Note: the PDK is modified. The flow below ran on IHP SG13G2 with a modified .lib file, in which the cells' delays, pin capacitances and power were randomly rescaled. The results are therefore not those of the original IHP SG13G2. The other PDK files (.lef, .gds, wire RC) are unchanged.

File: src/rtl/weight_loader.sv
// Write-side loader for the 54-byte weight RAM.
// Streams a frame of weight bytes plus a trailing checksum into the RAM port.
module weight_loader #(
  parameter int DEPTH = 54,
  parameter int AW    = $clog2(DEPTH)
) (
  input  logic          clk,
  input  logic          rst_n,
  input  logic          start,
  input  logic          s_valid,
  input  logic [7:0]    s_data,
  output logic          s_ready,
  output logic          wen,
  output logic [AW-1:0] waddr,
  output logic [7:0]    din,
  output logic          busy,
  output logic          done,
  output logic          err
);

  typedef enum logic [1:0] {
    S_IDLE,
    S_LOAD,
    S_CHECK,
    S_DONE
  } state_e;

  localparam logic [AW-1:0] LAST = AW'(DEPTH - 1);

  state_e state_q, state_d;

  logic [AW-1:0] cnt_q, cnt_d;
  logic [7:0]    sum_q, sum_d;
  logic          wen_q, wen_d;
  logic [AW-1:0] waddr_q, waddr_d;
  logic [7:0]    din_q, din_d;
  logic          err_q, err_d;

  logic hs;
  logic ready_c;

  assign hs = s_valid & ready_c;

  // state register
  always_ff @(posedge clk) begin
    if (!rst_n) begin
      state_q <= S_IDLE;
    end else begin
      state_q <= state_d;
    end
  end

  // next-state logic
  always_comb begin
    state_d = state_q;
    unique case (state_q)
      S_IDLE: begin
        if (start) state_d = S_LOAD;
      end
      S_LOAD: begin
        if (hs && cnt_q == LAST) state_d = S_CHECK;
      end
      S_CHECK: begin
        if (hs) state_d = S_DONE;
      end
      S_DONE: begin
        state_d = S_IDLE;
      end
      default: state_d = S_IDLE;
    endcase
  end

  // state-decoded outputs
  always_comb begin
    ready_c = 1'b0;
    done    = 1'b0;
    unique case (state_q)
      S_IDLE:  ready_c = 1'b0;
      S_LOAD:  ready_c = 1'b1;
      S_CHECK: ready_c = 1'b1;
      S_DONE:  done    = 1'b1;
      default: ready_c = 1'b0;
    endcase
  end

  assign s_ready = ready_c;
  assign busy    = ready_c;

  // datapath next-state
  always_comb begin
    cnt_d   = cnt_q;
    sum_d   = sum_q;
    wen_d   = 1'b0;
    waddr_d = waddr_q;
    din_d   = din_q;
    err_d   = err_q;
    unique case (state_q)
      S_IDLE: begin
        if (start) begin
          cnt_d = '0;
          sum_d = '0;
          err_d = 1'b0;
        end
      end
      S_LOAD: begin
        if (hs) begin
          wen_d   = 1'b1;
          waddr_d = cnt_q;
          din_d   = s_data;
          sum_d   = sum_q + s_data;
          cnt_d   = cnt_q + 1'b1;
        end
      end
      S_CHECK: begin
        // checksum byte is compared only, never written
        if (hs) err_d = (s_data != sum_q);
      end
      S_DONE: begin
        wen_d = 1'b0;
      end
      default: wen_d = 1'b0;
    endcase
  end

  always_ff @(posedge clk) begin
    if (!rst_n) begin
      cnt_q   <= '0;
      sum_q   <= '0;
      wen_q   <= 1'b0;
      waddr_q <= '0;
      din_q   <= '0;
      err_q   <= 1'b0;
    end else begin
      cnt_q   <= cnt_d;
      sum_q   <= sum_d;
      wen_q   <= wen_d;
      waddr_q <= waddr_d;
      din_q   <= din_d;
      err_q   <= err_d;
    end
  end

  assign wen   = wen_q;
  assign waddr = waddr_q;
  assign din   = din_q;
  assign err   = err_q;

endmodule
File: config.mk
export PLATFORM = ihp-sg13g2
export DESIGN_NAME = weight_loader
export DESIGN_NICKNAME = d
export VERILOG_FILES = /design/src/rtl/weight_loader.sv
export SDC_FILE = /design/constraint.sdc
export NUM_CORES = 1
export LEC_CHECK = 0
export ABC_AREA = 1
export BUFFER_PORTS_ARGS = -buffer_cell sg13g2_buf_4
export CAP_MARGIN = 20
export CORE_UTILIZATION = 50
export CTS_BUF_LIST = sg13g2_buf_2
export DETAILED_ROUTE_END_ITERATION = 10
export HOLD_SLACK_MARGIN = 0.06
export LIB_FILES = /design/modified/sg13g2_stdcell_typ_1p20V_25C.lib
export PLACE_DENSITY = 0.85
export SLEW_MARGIN = 20
export SYNTH_ARGS = -nofsm -noshare
export SYNTH_HDL_FRONTEND = slang
export SYNTH_SLANG_ARGS = --single-unit
File: constraint.sdc
create_clock -name clk -period 0.8 [get_ports clk]
set_input_delay 0.08 -clock clk [delete_from_list [all_inputs] [get_ports clk]]
set_output_delay 0.08 -clock clk [all_outputs]
set_load 0.02 [all_outputs]
File: ihp-sg13g2_excerpts/config.mk
# From ihp-sg13g2/config.mk (excerpt)
# The design's config.mk overrides what is set with ?=.
export DONT_USE_CELLS += \
sg13g2_lgcp_1 \
sg13g2_sighold \
sg13g2_slgcp_1 \
sg13g2_dfrbp_2
export IO_PLACER_V ?= Metal2
export IO_PLACER_H ?= Metal3
export MIN_ROUTING_LAYER    ?= Metal2
export MAX_ROUTING_LAYER    ?= Metal5
File: ihp-sg13g2_excerpts/tech.lef
# From ihp-sg13g2/lef/sg13g2_tech.lef (excerpt)
LAYER Metal2
  TYPE ROUTING ;
  DIRECTION VERTICAL ;
  PITCH 0.48 ;
  WIDTH 0.20 ;
END Metal2
LAYER Metal3
  TYPE ROUTING ;
  DIRECTION HORIZONTAL ;
  PITCH 0.42 ;
  WIDTH 0.20 ;
END Metal3
LAYER Metal4
  TYPE ROUTING ;
  DIRECTION VERTICAL ;
  PITCH 0.48 ;
  WIDTH 0.20 ;
END Metal4
LAYER Metal5
  TYPE ROUTING ;
  DIRECTION HORIZONTAL ;
  PITCH 0.42 ;
  WIDTH 0.20 ;
END Metal5
# From ihp-sg13g2/lef/sg13g2_stdcell.lef (excerpt)
SITE CoreSite
  CLASS CORE ;
  SIZE 0.48 BY 3.78 ;
END CoreSite
File: ihp-sg13g2_excerpts/setRC.tcl
# From ihp-sg13g2/setRC.tcl (excerpt)
# Resistance in kohm and capacitance in pF, per um of wire. Final timing uses extracted values instead.
set_layer_rc -layer Metal2 -resistance 2.53519E-03 -capacitance 1.69121E-04
set_layer_rc -layer Metal3 -resistance 1.54329E-03 -capacitance 1.82832E-04
set_layer_rc -layer Metal4 -resistance 6.31424E-04 -capacitance 1.66454E-04
set_layer_rc -layer Metal5 -resistance 6.84051E-04 -capacitance 8.57431E-05
set_wire_rc -signal -resistance 2.07259E-03 -capacitance 1.73072E-04
set_wire_rc -clock -resistance 2.48603E-03 -capacitance 1.44812E-04
File: ihp-sg13g2_excerpts/modified/cells.lib
/* Modified .lib (not the original IHP SG13G2 values) */
/* An excerpt, not the whole library; the values are the modified ones that the flow read. Cells:
   for some kinds of gate, the type with the most instances after synthesis (run 1). Some cells of
   the worst setup path after layout (run 1) are included. Some of that path's arcs have their delay
   table, with only the index points near the path's slews and loads. The other tables are samples,
   cut to their first index points. Other cells, attributes and tables are omitted. */
/* /design/modified/sg13g2_stdcell_typ_1p20V_25C.lib (modified) */
library (sg13g2_stdcell_typ_1p20V_25C) {
  delay_model : table_lookup;
  capacitive_load_unit (1,pf);
  leakage_power_unit : "1pW";
  time_unit : "1ns";
  voltage_unit : "1V";
  nom_voltage : 1.2;
  power_lut_template (POWER_7x7ds1) {
    variable_1 : input_transition_time;
    variable_2 : total_output_net_capacitance;
  }
  lu_table_template (TIMING_DELAY_7x7ds1) {
    variable_1 : input_net_transition;
    variable_2 : total_output_net_capacitance;
  }
  power_lut_template (passive_POWER_7x1ds1) {
    variable_1 : input_transition_time;
  }
  cell (sg13g2_a21oi_1) {
    area : 9.072;
    cell_leakage_power : 46.9356;
    pin (Y) {
      direction : "output";
      function : "!((A1*A2)+B1)";
      timing () {
        related_pin : "A1";
        timing_sense : negative_unate;
        timing_type : combinational;
        cell_rise (TIMING_DELAY_7x7ds1) {
          index_1 ("0.0186, 0.0966");
          index_2 ("0.001, 0.0234");
          values ( \
            "0.0337753, 0.128666", \
            "0.0523064, 0.152037" \
          );
        }
      }
      internal_power () {
        related_pin : "B1";
        rise_power (POWER_7x7ds1) {
          index_1 ("0.0186, 0.0966, 0.174");
          index_2 ("0.001, 0.0234");
          values ( \
            "0.00246935, 0.00296204", \
            "0.0024039, 0.00268801", \
            "0.00257347, 0.00260372" \
          );
        }
      }
    }
    pin (A1) {
      direction : "input";
      capacitance : 0.0030742;
    }
    pin (A2) {
      direction : "input";
      capacitance : 0.00311048;
    }
    pin (B1) {
      direction : "input";
      capacitance : 0.00293586;
    }
  }
  cell (sg13g2_and3_1) {
    area : 12.7008;
    cell_leakage_power : 85.064;
    pin (X) {
      direction : "output";
      function : "(A*B*C)";
      timing () {
        related_pin : "A";
        timing_sense : positive_unate;
        timing_type : combinational;
        cell_rise (TIMING_DELAY_7x7ds1) {
          index_1 ("0.0186, 0.0966");
          index_2 ("0.001, 0.0234");
          values ( \
            "0.104284, 0.191989", \
            "0.141172, 0.229469" \
          );
        }
      }
    }
    pin (A) {
      direction : "input";
      capacitance : 0.00334715;
    }
    pin (B) {
      direction : "input";
      capacitance : 0.00331902;
    }
    pin (C) {
      direction : "input";
      capacitance : 0.00332967;
    }
  }
  cell (sg13g2_buf_1) {
    area : 7.2576;
    cell_leakage_power : 70.6029;
    pin (X) {
      direction : "output";
      function : "A";
    }
    pin (A) {
      direction : "input";
      capacitance : 0.00328192;
    }
  }
  cell (sg13g2_buf_2) {
    area : 9.072;
    pin (X) {
      direction : "output";
      function : "A";
      timing () {
        related_pin : "A";
        timing_sense : positive_unate;
        timing_type : combinational;
        cell_rise (TIMING_DELAY_7x7ds1) {
          index_1 ("0.0186, 0.0966, 0.174");
          index_2 ("0.001, 0.0468");
          values ( \
            "0.0644785, 0.145132", \
            "0.107535, 0.189431", \
            "0.135393, 0.218993" \
          );
        }
      }
    }
    pin (A) {
      direction : "input";
      capacitance : 0.00379793;
    }
  }
  cell (sg13g2_buf_8) {
    area : 23.5872;
    pin (X) {
      direction : "output";
      function : "A";
      timing () {
        related_pin : "A";
        timing_sense : positive_unate;
        timing_type : combinational;
        cell_fall (TIMING_DELAY_7x7ds1) {
          index_1 ("0.0186, 0.0966");
          index_2 ("0.001, 0.1872");
          values ( \
            "0.0724969, 0.147872", \
            "0.115228, 0.191994" \
          );
        }
      }
    }
    pin (A) {
      direction : "input";
      capacitance : 0.0124204;
    }
  }
  cell (sg13g2_dfrbpq_1) {
    area : 48.9888;
    cell_leakage_power : 393.097;
    pin (Q) {
      direction : "output";
      function : "IQ";
    }
    pin (CLK) {
      direction : "input";
      capacitance : 0.00376676;
      internal_power () {
        rise_power (passive_POWER_7x1ds1) {
          index_1 ("0.0186, 0.0966, 0.174");
          values ( \
            "0.00729089, 0.00703593, 0.00705335" \
          );
        }
      }
    }
    pin (D) {
      direction : "input";
      capacitance : 0.00193068;
    }
    pin (RESET_B) {
      direction : "input";
      capacitance : 0.00691786;
    }
    ff (IQ,IQN) {
      clear : "RESET_B'";
      clocked_on : "CLK";
      next_state : "D";
    }
  }
  cell (sg13g2_dfrbpq_2) {
    area : 50.8032;
    pin (Q) {
      direction : "output";
      function : "IQ";
      timing () {
        related_pin : "CLK";
        timing_sense : non_unate;
        timing_type : rising_edge;
        cell_rise (TIMING_DELAY_7x7ds1) {
          index_1 ("0.0186, 0.0966");
          index_2 ("0.001, 0.0468");
          values ( \
            "0.120585, 0.172256", \
            "0.14762, 0.199285" \
          );
        }
      }
    }
    pin (CLK) {
      direction : "input";
      capacitance : 0.00377952;
    }
    pin (D) {
      direction : "input";
      capacitance : 0.00193566;
    }
    pin (RESET_B) {
      direction : "input";
      capacitance : 0.00697778;
    }
    ff (IQ,IQN) {
      clear : "RESET_B'";
      clocked_on : "CLK";
      next_state : "D";
    }
  }
  cell (sg13g2_inv_1) {
    area : 5.4432;
    cell_leakage_power : 35.2818;
    pin (Y) {
      direction : "output";
      function : "!(A)";
    }
    pin (A) {
      direction : "input";
      capacitance : 0.00341227;
    }
  }
  cell (sg13g2_inv_2) {
    area : 7.2576;
    pin (Y) {
      direction : "output";
      function : "!(A)";
      timing () {
        related_pin : "A";
        timing_sense : negative_unate;
        timing_type : combinational;
        cell_fall (TIMING_DELAY_7x7ds1) {
          index_1 ("0.0186, 0.0966");
          index_2 ("0.001, 0.0468");
          values ( \
            "0.0109008, 0.0451501", \
            "0.0215574, 0.0738669" \
          );
        }
      }
    }
    pin (A) {
      direction : "input";
      capacitance : 0.00675311;
    }
  }
  cell (sg13g2_nand2_1) {
    area : 7.2576;
    cell_leakage_power : 63.3716;
    pin (Y) {
      direction : "output";
      function : "!(A*B)";
      internal_power () {
        related_pin : "B";
        rise_power (POWER_7x7ds1) {
          index_1 ("0.0186, 0.0966, 0.174");
          index_2 ("0.001, 0.0234");
          values ( \
            "0.00147698, 0.00158869", \
            "0.00136147, 0.00148561", \
            "0.00144956, 0.00143892" \
          );
        }
      }
    }
    pin (A) {
      direction : "input";
      capacitance : 0.00337654;
    }
    pin (B) {
      direction : "input";
      capacitance : 0.0034844;
    }
  }
  cell (sg13g2_nand2_2) {
    area : 10.8864;
    pin (Y) {
      direction : "output";
      function : "!(A*B)";
      timing () {
        related_pin : "A";
        timing_sense : negative_unate;
        timing_type : combinational;
        cell_rise (TIMING_DELAY_7x7ds1) {
          index_1 ("0.0186, 0.0966");
          index_2 ("0.001, 0.0468");
          values ( \
            "0.0151292, 0.0641529", \
            "0.0288392, 0.0957205" \
          );
        }
        cell_fall (TIMING_DELAY_7x7ds1) {
          index_1 ("0.0186, 0.0966");
          index_2 ("0.001, 0.0468, 0.078");
          values ( \
            "0.0205417, 0.0950804, 0.144289", \
            "0.0360115, 0.125715, 0.175521" \
          );
        }
      }
    }
    pin (A) {
      direction : "input";
      capacitance : 0.0065422;
    }
    pin (B) {
      direction : "input";
      capacitance : 0.00668436;
    }
  }
  cell (sg13g2_nor2_1) {
    area : 7.2576;
    cell_leakage_power : 66.3388;
    pin (Y) {
      direction : "output";
      function : "!(A+B)";
      timing () {
        related_pin : "A";
        timing_sense : negative_unate;
        timing_type : combinational;
        cell_rise (TIMING_DELAY_7x7ds1) {
          index_1 ("0.0186, 0.0966");
          index_2 ("0.001, 0.0234");
          values ( \
            "0.0453037, 0.18675", \
            "0.0708594, 0.220363" \
          );
        }
      }
    }
    pin (A) {
      direction : "input";
      capacitance : 0.00380085;
    }
    pin (B) {
      direction : "input";
      capacitance : 0.00364882;
    }
  }
  cell (sg13g2_o21ai_1) {
    area : 9.072;
    cell_leakage_power : 64.5864;
    pin (Y) {
      direction : "output";
      function : "!((A1+A2)*B1)";
      timing () {
        related_pin : "A1";
        timing_sense : negative_unate;
        timing_type : combinational;
        cell_rise (TIMING_DELAY_7x7ds1) {
          index_1 ("0.0186, 0.0966");
          index_2 ("0.001, 0.0234");
          values ( \
            "0.0608258, 0.203501", \
            "0.086767, 0.232989" \
          );
        }
      }
    }
    pin (A1) {
      direction : "input";
      capacitance : 0.00387728;
    }
    pin (A2) {
      direction : "input";
      capacitance : 0.00384169;
    }
    pin (B1) {
      direction : "input";
      capacitance : 0.00369107;
    }
  }
  cell (sg13g2_or4_1) {
    area : 14.5152;
    cell_leakage_power : 64.5367;
    pin (X) {
      direction : "output";
      function : "(A+B+C+D)";
      timing () {
        related_pin : "A";
        timing_sense : positive_unate;
        timing_type : combinational;
        cell_rise (TIMING_DELAY_7x7ds1) {
          index_1 ("0.0186, 0.0966");
          index_2 ("0.001, 0.0234, 0.039");
          values ( \
            "0.064848, 0.131703, 0.174121", \
            "0.106205, 0.172913, 0.215345" \
          );
        }
      }
    }
    pin (A) {
      direction : "input";
      capacitance : 0.00248434;
    }
    pin (B) {
      direction : "input";
      capacitance : 0.00239726;
    }
    pin (C) {
      direction : "input";
      capacitance : 0.00236581;
    }
    pin (D) {
      direction : "input";
      capacitance : 0.002287;
    }
  }
  cell (sg13g2_tiehi) {
    area : 7.2576;
    cell_leakage_power : 32.517;
    pin (L_HI) {
      direction : "output";
      function : "1";
    }
  }
  cell (sg13g2_xor2_1) {
    area : 14.5152;
    cell_leakage_power : 96.1048;
    pin (X) {
      direction : "output";
      function : "(A^B)";
      timing () {
        related_pin : "A";
        timing_sense : non_unate;
        timing_type : combinational;
        cell_rise (TIMING_DELAY_7x7ds1) {
          index_1 ("0.0186, 0.0966, 0.174");
          index_2 ("0.001, 0.0234");
          values ( \
            "0.0481555, 0.156347", \
            "0.0716185, 0.183489", \
            "0.085977, 0.206337" \
          );
        }
      }
    }
    pin (A) {
      direction : "input";
      capacitance : 0.00689432;
    }
    pin (B) {
      direction : "input";
      capacitance : 0.00616273;
    }
  }
}
(results with the modified .lib)
-- Cells and area after synthesis (run 1), for the excerpt's cell types
- cells by type (library cell ; count ; total area (sq um)):
    nand2_1 ; 34 ; 246.8
    inv_1 ; 33 ; 179.6
    dfrbpq_1 ; 32 ; 1567.6
    a21oi_1 ; 31 ; 281.2
    o21ai_1 ; 17 ; 154.2
    nand2_2 ; 7 ; 76.2
    xor2_1 ; 6 ; 87.1
    buf_1 ; 6 ; 43.5
    inv_2 ; 5 ; 36.3
    nor2_1 ; 3 ; 21.8
    or4_1 ; 1 ; 14.5
    and3_1 ; 1 ; 12.7
    tiehi ; 1 ; 7.3
    types not in the excerpt (8) ; 25 ; 246.7
    all cells ; 202 ; 2975.6

-- Worst setup path after layout (run 1), arc by arc
Loads are pin plus wire capacitance. Wire resistance can move a delay away from a plain table lookup.
- kind: register to output
- launch clock arrival: 0.3199 ns
- arcs (library cell ; timing arc ; transitions ; input wire delay (ns) ; slew at the input (ns) ; fanout ; load capacitance (pF) ; arc delay (ns)):
    dfrbpq_2 ; CLK -> Q ; rise -> rise ; 0.0000 ; 0.0751 ; 2 ; 0.0132 ; 0.1539
    inv_2 ; A -> Y ; rise -> fall ; 0.0001 ; 0.0290 ; 2 ; 0.0124 ; 0.0214
    nand2_2 ; A -> Y ; fall -> rise ; 0.0001 ; 0.0163 ; 2 ; 0.0118 ; 0.0261
    buf_2 ; A -> X ; rise -> rise ; 0.0001 ; 0.0277 ; 2 ; 0.0137 ; 0.0918
    nand2_2 ; A -> Y ; rise -> fall ; 0.0001 ; 0.0442 ; 3 ; 0.0341 ; 0.0826
    buf_8 ; A -> X ; fall -> fall ; 0.0008 ; 0.0836 ; 1 ; 0.0225 ; 0.1169
- data arrival time: 0.8140 ns
- required time: 0.7200 ns
- setup slack: -0.0940 ns

(results with the modified .lib)
==> results of run 1 <==
## cells in the mapped netlist
library cell,n,area share [%]
a22oi_1,1,0.36
inv_2,5,1.2
and3_1,1,0.43
nor4_1,1,0.37
nand3_1,17,5.2
nand2_1,34,8.3
nand4_1,2,0.73
inv_1,33,6.0
nand3b_1,1,0.43
buf_1,6,1.5
nor2_2,1,0.37
nand2_2,7,2.6
xnor2_1,1,0.49
tiehi,1,0.24
or4_1,1,0.49
dfrbpq_1,32,53
o21ai_1,17,5.2
nor2_1,3,0.73
a21oi_1,31,9.5
inv_4,1,0.37
xor2_1,6,2.9
## registers in the layout, summed over array words and instances (netlist names)
name,cells
cnt_q,6
state_q,2
din,8
wen,1
err,1
sum_q,8
waddr,6
## worst register-to-register path, delay by kind of cell, from the launching register on
family,cells,stage delay (ps)
buffers and inverters,6,170
AOI/OAI and AO/OA,2,130
and+or+nand+nor,6,360
DFF,1,150
## timing repair
item / CTS / global route
setup buffers: 3 / 4
hold endpoints to repair: 22 / 9
hold buffers: 8 / 1
pin swaps: 3 / 5
gates resized for setup: 13 / 19
endpoints found under the setup margin: 8 / 23
## cells by family (layout without fill, tap and decap cells)
| logic type | Yosys count | in the layout | synth area share, % |
|---|---|---|---|
| and+or+nand+nor | 68 | 68 | 19.6 |
| xor gates and xnor gates | 7 | 7 | 3.41 |
| buffers and inverters | 45 | 126 | 9.09 |
| other | 1 | 32 | 0.244 |
| AOI/OAI and AO/OA | 49 | 49 | 15.0 |
| DFF | 32 | 32 | 52.7 |
## path summary, 6_finish.rpt
| kind | start | to |
|---|---|---|
| max | state_q[1]$_SDFFE_PN0P_ | busy |
| min | s_valid | err$_SDFFE_PN0P_ |
| max reg2reg | state_q[1]$_SDFFE_PN0P_ | cnt_q[5]$_SDFFE_PN0P_ |
| min reg2reg | din[2]$_SDFFE_PN0P_ | din[2]$_SDFFE_PN0P_ |
## metal layers
| metal | GRT usage, % | part of all wire, % | vias to the layer above |
|---|---|---|---|
| Metal1 | - | - | 861 |
| Metal2 | 19.1 | 53 | 726 |
| Metal3 | 9.72 | 39 | 63 |
| Metal4 | 0 | 8.2 | 0 |
| Metal5 | 0 | 0 | - |
## cell type report
class	instances	area [sq um]	share of cell area (%)
flip-flops and latches	32	1580	36.5
multi-input cells	124	1190	27.5
repair buffers	71	967	22.4
tie cells	32	232	5.38
inverters	39	232	5.38
clock buffers	9	81.6	1.89
clock inverters	7	38.1	0.883
## where the power goes
group	switching, mW	internal [mW]
logic	0.376	0.358
registers	0.0529	1.51
clock network	0.482	0.283
## metrics by stage
step           instances  area [sq um]
4_1_cts              309          4140
2_1_floorplan        233          3230
3_3_place_gp         282          3820
5_1_grt              314          4310
3_5_place_dp         282          3820
6_report             314          4310
==> impl_metrics.yaml, run 1 <==
final_layout:
  antenna_cells: 0
  drive_gt1_share_pct: 27.7
  area_growth_syn_to_layout_pct: 45.0
  layout.nets: 321
  final_cell_mix: "inv_1 (37), tiehi (32), buf_4 (31)"
  fin_util_pct: 74.3
  fillers: 253
  mostFrequentLayoutCell: "inv_1"
sta:
  tns_ps: -425
  drv_fanout: 0
  setup_violations: 9
  period_share_pct: 112
  final.setup.worst_slack_ps: -94.0
  slew_viol_final: 0
  slew_headroom_pct: 92.9
  report.final.hold_viol_count: 2
  rsz0062_at_grt: "yes"
  period_minus_slack_ps: 894
  fmax_ghz: 1.12
  fin_hold_ws_ps: -73.0
  clock_skew_ps: 14.9
  worst_pin_slew_ps: 177
synthesis:
  synth_seq_area_share_pct: 52.7
  synth_area_sq_mm: 0.00298
  synth-seq-cells: 32
  synthDistinctLibCells: 21
  synthesis.instances: 202
  ys_warn_count: 1
  syn_avg_cell_area_sq_um: 14.7
die:
  die_w_microns: 112
  die_area_sq_mm: 0.0126
  core_sq_mm: 0.00581
  boundaryPins: 31
  std_cell_rows: 20
  start_util_pct: 51.2
  die_h_microns: 112
  taps: 0
grt:
  grt.total_usage_pct: 6.91
  grt_pass1_vias: 1599
  grt_pass1_wl_mm: 9.42
  grt_max_degree: 9
  gr-total-overflow: 0
  grt_antenna_before_repair: 0
clock_tree:
  clkSinkCount: 32
  htreeDepth: 3
  cts-root-buf: "buf_2"
  numCtsBuffers: 9
  cts_tree: "done"
  clockBufferDepth: 2
  clk_latency_ps: 330
  clk_pin_slew_worst_paths_ps: 80
placed_design:
  place_ws_ps: -62.5
  dpl.hpwl_mm: 4.06
  gp_congestion: 0.466
  port_buffers: 30
setup_path:
  cp.depth: 5
  cp.required_ps: 720
  ff2ff_path_depth: 14
  cp-end-kind: "primary output"
  crit_buf_inv: 3
  worst_setup_path_start_kind: "flip-flop"
  arrival_ps: 810
  cpMostUsedCell: "nand2_2"
  cp_max_fo: 3
  crit_path_cell_trace: "inv_2 -> nand2_2 -> buf_2 -> nand2_2 -> buf_8"
  r2r_slack_ps: -70
  worst_path_dominant_cell_family: "buffers and inverters"
  critPathSlowestCell: "dfrbpq_2"
  crit_type: "reg2out"
  slowest_delay_ps: 150
route:
  vias: 1650
  dr.pass1.iters: 4
  drt_iter0_markers: 144
  wl_metal2_mm: 3.20
  wl_metal4_microns: 494
  wirelength_mm: 6.06
  wire_per_inst_microns: 19.3
  ant_nets: 0
  vias_per_cell: 5.25
  routed-wl-metal3_mm: 2.37
  drc: 0
power:
  power_density_mw_per_mm2: 709
  finalPower_mw: 3.06
  p_leak_nw: 77.5
  peakVddDrop_mv: 6.74
status:
  violations: "negative hold slack, negative setup slack"
  status: "finished, violations left"
min_path:
  hp-class: "in2reg"
  min_path_cells: 3
flow_run:
  maxCapViolCount: 0
(Power assumes the default switching activity.)
==> inputs of run 2 (changes only) <==
- ABC_AREA: 1 -> unset
- CORE_ASPECT_RATIO: unset -> 0.6
- CORE_MARGIN: unset -> 22
- PLACE_DENSITY: 0.85 -> 0.83
(results with the modified .lib)
==> impl_metrics.yaml, run 2 <==
clock_tree:
  clk_latency_ps: 320
  clockBufferDepth: 2
  clkSinkCount: 32
  numCtsBuffers: 9
  clk_pin_slew_worst_paths_ps: 80
  cts_tree: "done"
  htreeDepth: 3
  cts-root-buf: "buf_2"
route:
  wirelength_mm: 9.59
  wire_per_inst_microns: 25.2
  drc: 0
  drt_iter0_markers: 198
  vias_per_cell: 6.00
  vias: 2285
  dr.pass1.iters: 4
  ant_nets: 0
sta:
  setup_violations: 33
  clock_skew_ps: 8.45
  drv_fanout: 0
  period_share_pct: 141
  slew_headroom_pct: 89.5
  slew_viol_final: 0
  rsz0062_at_grt: "yes"
  fmax_ghz: 0.889
  report.final.hold_viol_count: 0
  worst_pin_slew_ps: 263
  period_minus_slack_ps: 1120
  final.setup.worst_slack_ps: -325
grt:
  grt_pass1_vias: 2252
  grt.total_usage_pct: 7.66
  grt_pass1_wl_mm: 14.5
  grt_max_degree: 9
  grt_antenna_before_repair: 0
  gr-total-overflow: 0
final_layout:
  layout.nets: 389
  drive_gt1_share_pct: 36.2
  area_growth_syn_to_layout_pct: 54.5
  fin_util_pct: 83.0
  mostFrequentLayoutCell: "buf_1"
  postLayoutCellArea_sq_mm: 0.00542
  final_cell_mix: "buf_1 (44), tiehi (32), buf_4 (32)"
  antenna_cells: 0
synthesis:
  synth_seq_area_share_pct: 44.7
  synthDistinctLibCells: 34
  syn_avg_cell_area_sq_um: 15.1
  yosysTopAreaCell: "dfrbpq_1"
  synthFlopType: "dfrbpq_1"
  synth_area_sq_mm: 0.00351
  synthesis.instances: 233
  yosysMostFrequentCell: "nand2_1"
  synthTopCellsByArea: "dfrbpq_1 (45%), nand2_1 (8.1%), a21oi_1 (7.2%)"
  synth_top_area_share_pct: 44.7
  synth_common_cells: "nand2_1 (39), dfrbpq_1 (32), a21oi_1 (28)"
  ys_warn_count: 1
  synth-seq-cells: 32
power:
  power_density_mw_per_mm2: 655
  peakVddDrop_mv: 5.44
  p_leak_nw: 71.9
die:
  std_cell_rows: 16
  die_area_sq_mm: 0.0166
  taps: 0
  start_util_pct: 53.8
  die_h_microns: 109
  boundaryPins: 31
  core_sq_mm: 0.00653
  die_w_microns: 152
placed_design:
  dpl.hpwl_mm: 6.19
  port_buffers: 30
  gp_congestion: 0.525
  postPlaceCellArea_sq_mm: 0.00457
status:
  status: "finished, violations left"
  violations: "negative setup slack"
setup_path:
  cp_max_fo: 7
  r2r_slack_ps: -320
  cp.required_ps: 1040
  crit_type: "reg2reg"
  cp-end-kind: "flip-flop"
  worst_setup_path_start_kind: "flip-flop"
  arrival_ps: 1370
  cp-startpoint: "sum_q[4]$_SDFFE_PN0P_"
  regToRegStartpoint: "sum_q[4]$_SDFFE_PN0P_"
flow_run:
  maxCapViolCount: 0
min_path:
  hp-class: "in2reg"
  hp-start: "rst_n"
-- run 2: changes by cell type in the layout (fill, tap and decap cells not counted), moves of 7 or more --
cell,change
buf_1,+25
inv_1,-24
a21oi_1,-22
a21oi_2,+19
nand3_1,-15
nor2_1,+9
xnor2_1,+9
inv_2,-8
buf_2,+7
-- run 2: where the power goes --
part	internal, mW	switching (mW)
clock network	0.280	0.489
registers	1.51	0.0795
logic	0.580	0.611
-- run 2: path summary, 6_finish.rpt --
kind,endpoint,depth (start not counted)
setup reg to reg,sum_q[7]$_SDFFE_PN0P_,6
setup / recovery,sum_q[7]$_SDFFE_PN0P_,6
hold reg to reg,waddr[1]$_SDFFE_PN0P_,2
hold / removal,sum_q[5]$_SDFFE_PN0P_,4
-- run 2: critical path, stage by stage (launching register included) --
cell,delay [ps]
dfrbpq_2,160
and2_2,200
nor3_1,90
a21o_1,120
nor4_2,210
nor4_1,90
or4_1,180
-- run 2: per-stage QoR --
step                      worst slack [ps]  std cells  total power, mW  TNS, ps  hold WS (ps)
after floorplan                       -208        264             2.08     -642           155
after global placement                -262        339             2.42    -1930           208
after detailed placement              -322        339             2.45    -2800           213
after CTS                             -266        371             3.44    -4180          64.5
after global routing                  -345        381             3.72    -6880          67.6
final                                 -325        381             3.55    -5360          85.6
-- run 2: routing by layer --
layer	routed length (microns)	global-route usage [%]	share of wire (%)	vias to the layer above
Metal1	-	-	-	1097
Metal2	4650	18.6	48	1037
Metal5	24	0	0.25	-
Metal4	650	0	6.8	2
Metal3	4270	12.7	45	149
-- run 2: final cells by class --
class	count	area (sq um)
Clock buffer	9	81.6
Clock inverter	6	32.7
Fill cell	248	1110
Inverter	7	38.1
Multi-Input combinational cell	183	2090
Sequential cell	32	1580
Tie cell	32	232
Timing Repair Buffer	112	1370
-- run 2: repair_timing --
item                                    in CTS  in global routing
endpoints found under the setup margin      30                 34
hold buffers                                10                  2
hold endpoints to repair                    12                  2
resized for setup                           58                 29
setup buffers                                8                 18
pin swaps                                   24                 21
-- run 2: kinds of logic (layout without fill, tap and decap cells) --
logic type | after synthesis | in the layout | synth area share, %
AOI/OAI and AO/OA | 53 | 53 | 14.7
other | 1 | 32 | 0.207
and+or+nand+nor | 114 | 114 | 29.9
DFF | 32 | 32 | 44.7
xor gates and xnor gates | 16 | 16 | 6.62
buffers and inverters | 17 | 134 | 3.93
==> inputs of run 3 (changes only) <==
- CORE_UTILIZATION: 50 -> 30
- PLACE_DENSITY: 0.83 -> 0.57
(results with the modified .lib)
==> impl_metrics.yaml, run 3 (synthesis results as in run 2) <==
power:
  power_density_mw_per_mm2: 658
  peakVddDrop_mv: 6.71
  finalPower_mw: 3.52
  p_leak_nw: 221
clock_tree:
  numCtsBuffers: 9
  htreeDepth: 3
  clockBufferDepth: 2
  clkSinkCount: 32
  clk_pin_slew_worst_paths_ps: 90
  clk_latency_ps: 330
  cts_tree: "done"
  cts-root-buf: "buf_2"
die:
  std_cell_rows: 21
  die_area_sq_mm: 0.0235
  taps: 0
  boundaryPins: 31
  start_util_pct: 31.8
  die_h_microns: 128
  core_sq_mm: 0.0110
  die_w_microns: 184
route:
  ant_nets: 0
  drc: 0
  highest_layer: "Metal4"
  wl_metal4_microns: 77
  wire_per_inst_microns: 22.9
  wirelength_mm: 8.61
  wl_metal2_mm: 3.82
  vias_per_cell: 5.42
  dr.pass1.iters: 4
  routed-wl-metal3_mm: 4.71
  vias: 2032
  drt_iter0_markers: 86
grt:
  grt.total_usage_pct: 5.18
  grt_pass1_wl_mm: 13.5
  grt_max_degree: 9
  grt_pass1_vias: 2167
  grt_antenna_before_repair: 0
  gr-total-overflow: 0
status:
  violations: "negative setup slack"
  status: "finished, violations left"
final_layout:
  drive_gt1_share_pct: 36.0
  layout.nets: 383
  mostFrequentLayoutCell: "buf_1"
  antenna_cells: 0
  area_growth_syn_to_layout_pct: 52.4
  final_cell_mix: "buf_1 (47), tiehi (32), buf_4 (30)"
  stdcell_count: 375
setup_path:
  ff2ff_path_depth: 6
  worst_setup_path_start_kind: "flip-flop"
  r2r_slack_ps: -280
  crit_path_cell_trace: "and2_2 -> nor3_2 -> a21o_2 -> nor4_2 -> nor4_2 -> or4_1"
  r2r-end: "sum_q[7]$_SDFFE_PN0P_"
  cpMostUsedCell: "nor4_2"
  critPathSlowestCell: "nor4_2"
  regToRegStartpoint: "sum_q[4]$_SDFFE_PN0P_"
  arrival_ps: 1330
  slowest_delay_ps: 210
  cp.required_ps: 1050
  crit_type: "reg2reg"
  cp-end-kind: "flip-flop"
  crit_buf_inv: 0
  worst_path_dominant_cell_family: "simple AND/OR/NAND/NOR gates"
  cp_max_fo: 7
sta:
  report.final.hold_viol_count: 0
  clock_skew_ps: 13.9
  fmax_ghz: 0.922
  drv_fanout: 0
  worst_pin_slew_ps: 243
  final.setup.worst_slack_ps: -285
  slew_viol_final: 0
  setup_violations: 32
  period_minus_slack_ps: 1080
  slew_headroom_pct: 90.3
  period_share_pct: 136
  rsz0062_at_grt: "yes"
placed_design:
  dpl.hpwl_mm: 6.53
  dpl.cell_count: 339
  port_buffers: 30
  gp_congestion: 0.495
min_path:
  min_path_cells: 6
  hp-start: "s_valid"
  min_to: "state_q[0]$_SDFFE_PN0P_"
  hp-class: "in2reg"
flow_run:
  maxCapViolCount: 0
## run 3: worst max path at each step
stage                          startpoint               endpoint  cells past startpoint
finish              sum_q[4]$_SDFFE_PN0P_  sum_q[7]$_SDFFE_PN0P_                      6
global placement                s_data[4]  sum_q[6]$_SDFFE_PN0P_                      7
global route        sum_q[4]$_SDFFE_PN0P_  sum_q[7]$_SDFFE_PN0P_                      6
floorplan           sum_q[4]$_SDFFE_PN0P_  sum_q[7]$_SDFFE_PN0P_                      7
CTS                 sum_q[0]$_SDFFE_PN0P_  sum_q[5]$_SDFFE_PN0P_                      7
detailed placement              s_data[4]  sum_q[6]$_SDFFE_PN0P_                      7
## run 3: report_power, final
group          total, mW  internal (mW)  switching, mW
Clock              0.782          0.280          0.502
Sequential          1.58           1.51         0.0744
Combinational       1.16          0.568          0.587
## run 3: stage by stage
stage	hold slack (ps)	cell area [sq um]	setup WS, ps	TNS (ps)	util (%)
after CTS	93.1	5300	-258	-4520	48.0
after global routing	90.8	5350	-329	-5120	48.4
after floorplan	155	3810	-208	-642	-
after detailed placement	214	4590	-339	-3380	41.5
final	106	5350	-285	-3820	48.4
after global placement	212	4590	-288	-3090	41.5
## run 3: worst register-to-register path: stages (launching register included)
cell	delay, ps
dfrbpq_2	150
and2_2	190
nor3_2	70
a21o_2	120
nor4_2	210
nor4_2	70
or4_1	180
## run 3: what timing repair did
action,4_1_cts,5_1_grt
pin swaps,18,20
hold buffers,9,0
setup endpoints to repair,29,35
setup buffers,11,8
gates resized for setup,61,20
endpoints found under the hold margin,13,0
cloned,0,0
## run 3: cell type report
cell class	count	area [sq um]
fill	683	5700
inverter	7	38.1
timing repair buffer	106	1280
clock buffer	9	81.6
multi-input combinational	183	2110
tie	32	232
sequential	32	1580
clock inverter	6	32.7
## run 3: metal layers
layer,global-route usage (%),up-vias
Metal3,10.2,23
Metal2,10.4,923
Metal4,0,0
Metal1,-,1086
Metal5,0,-
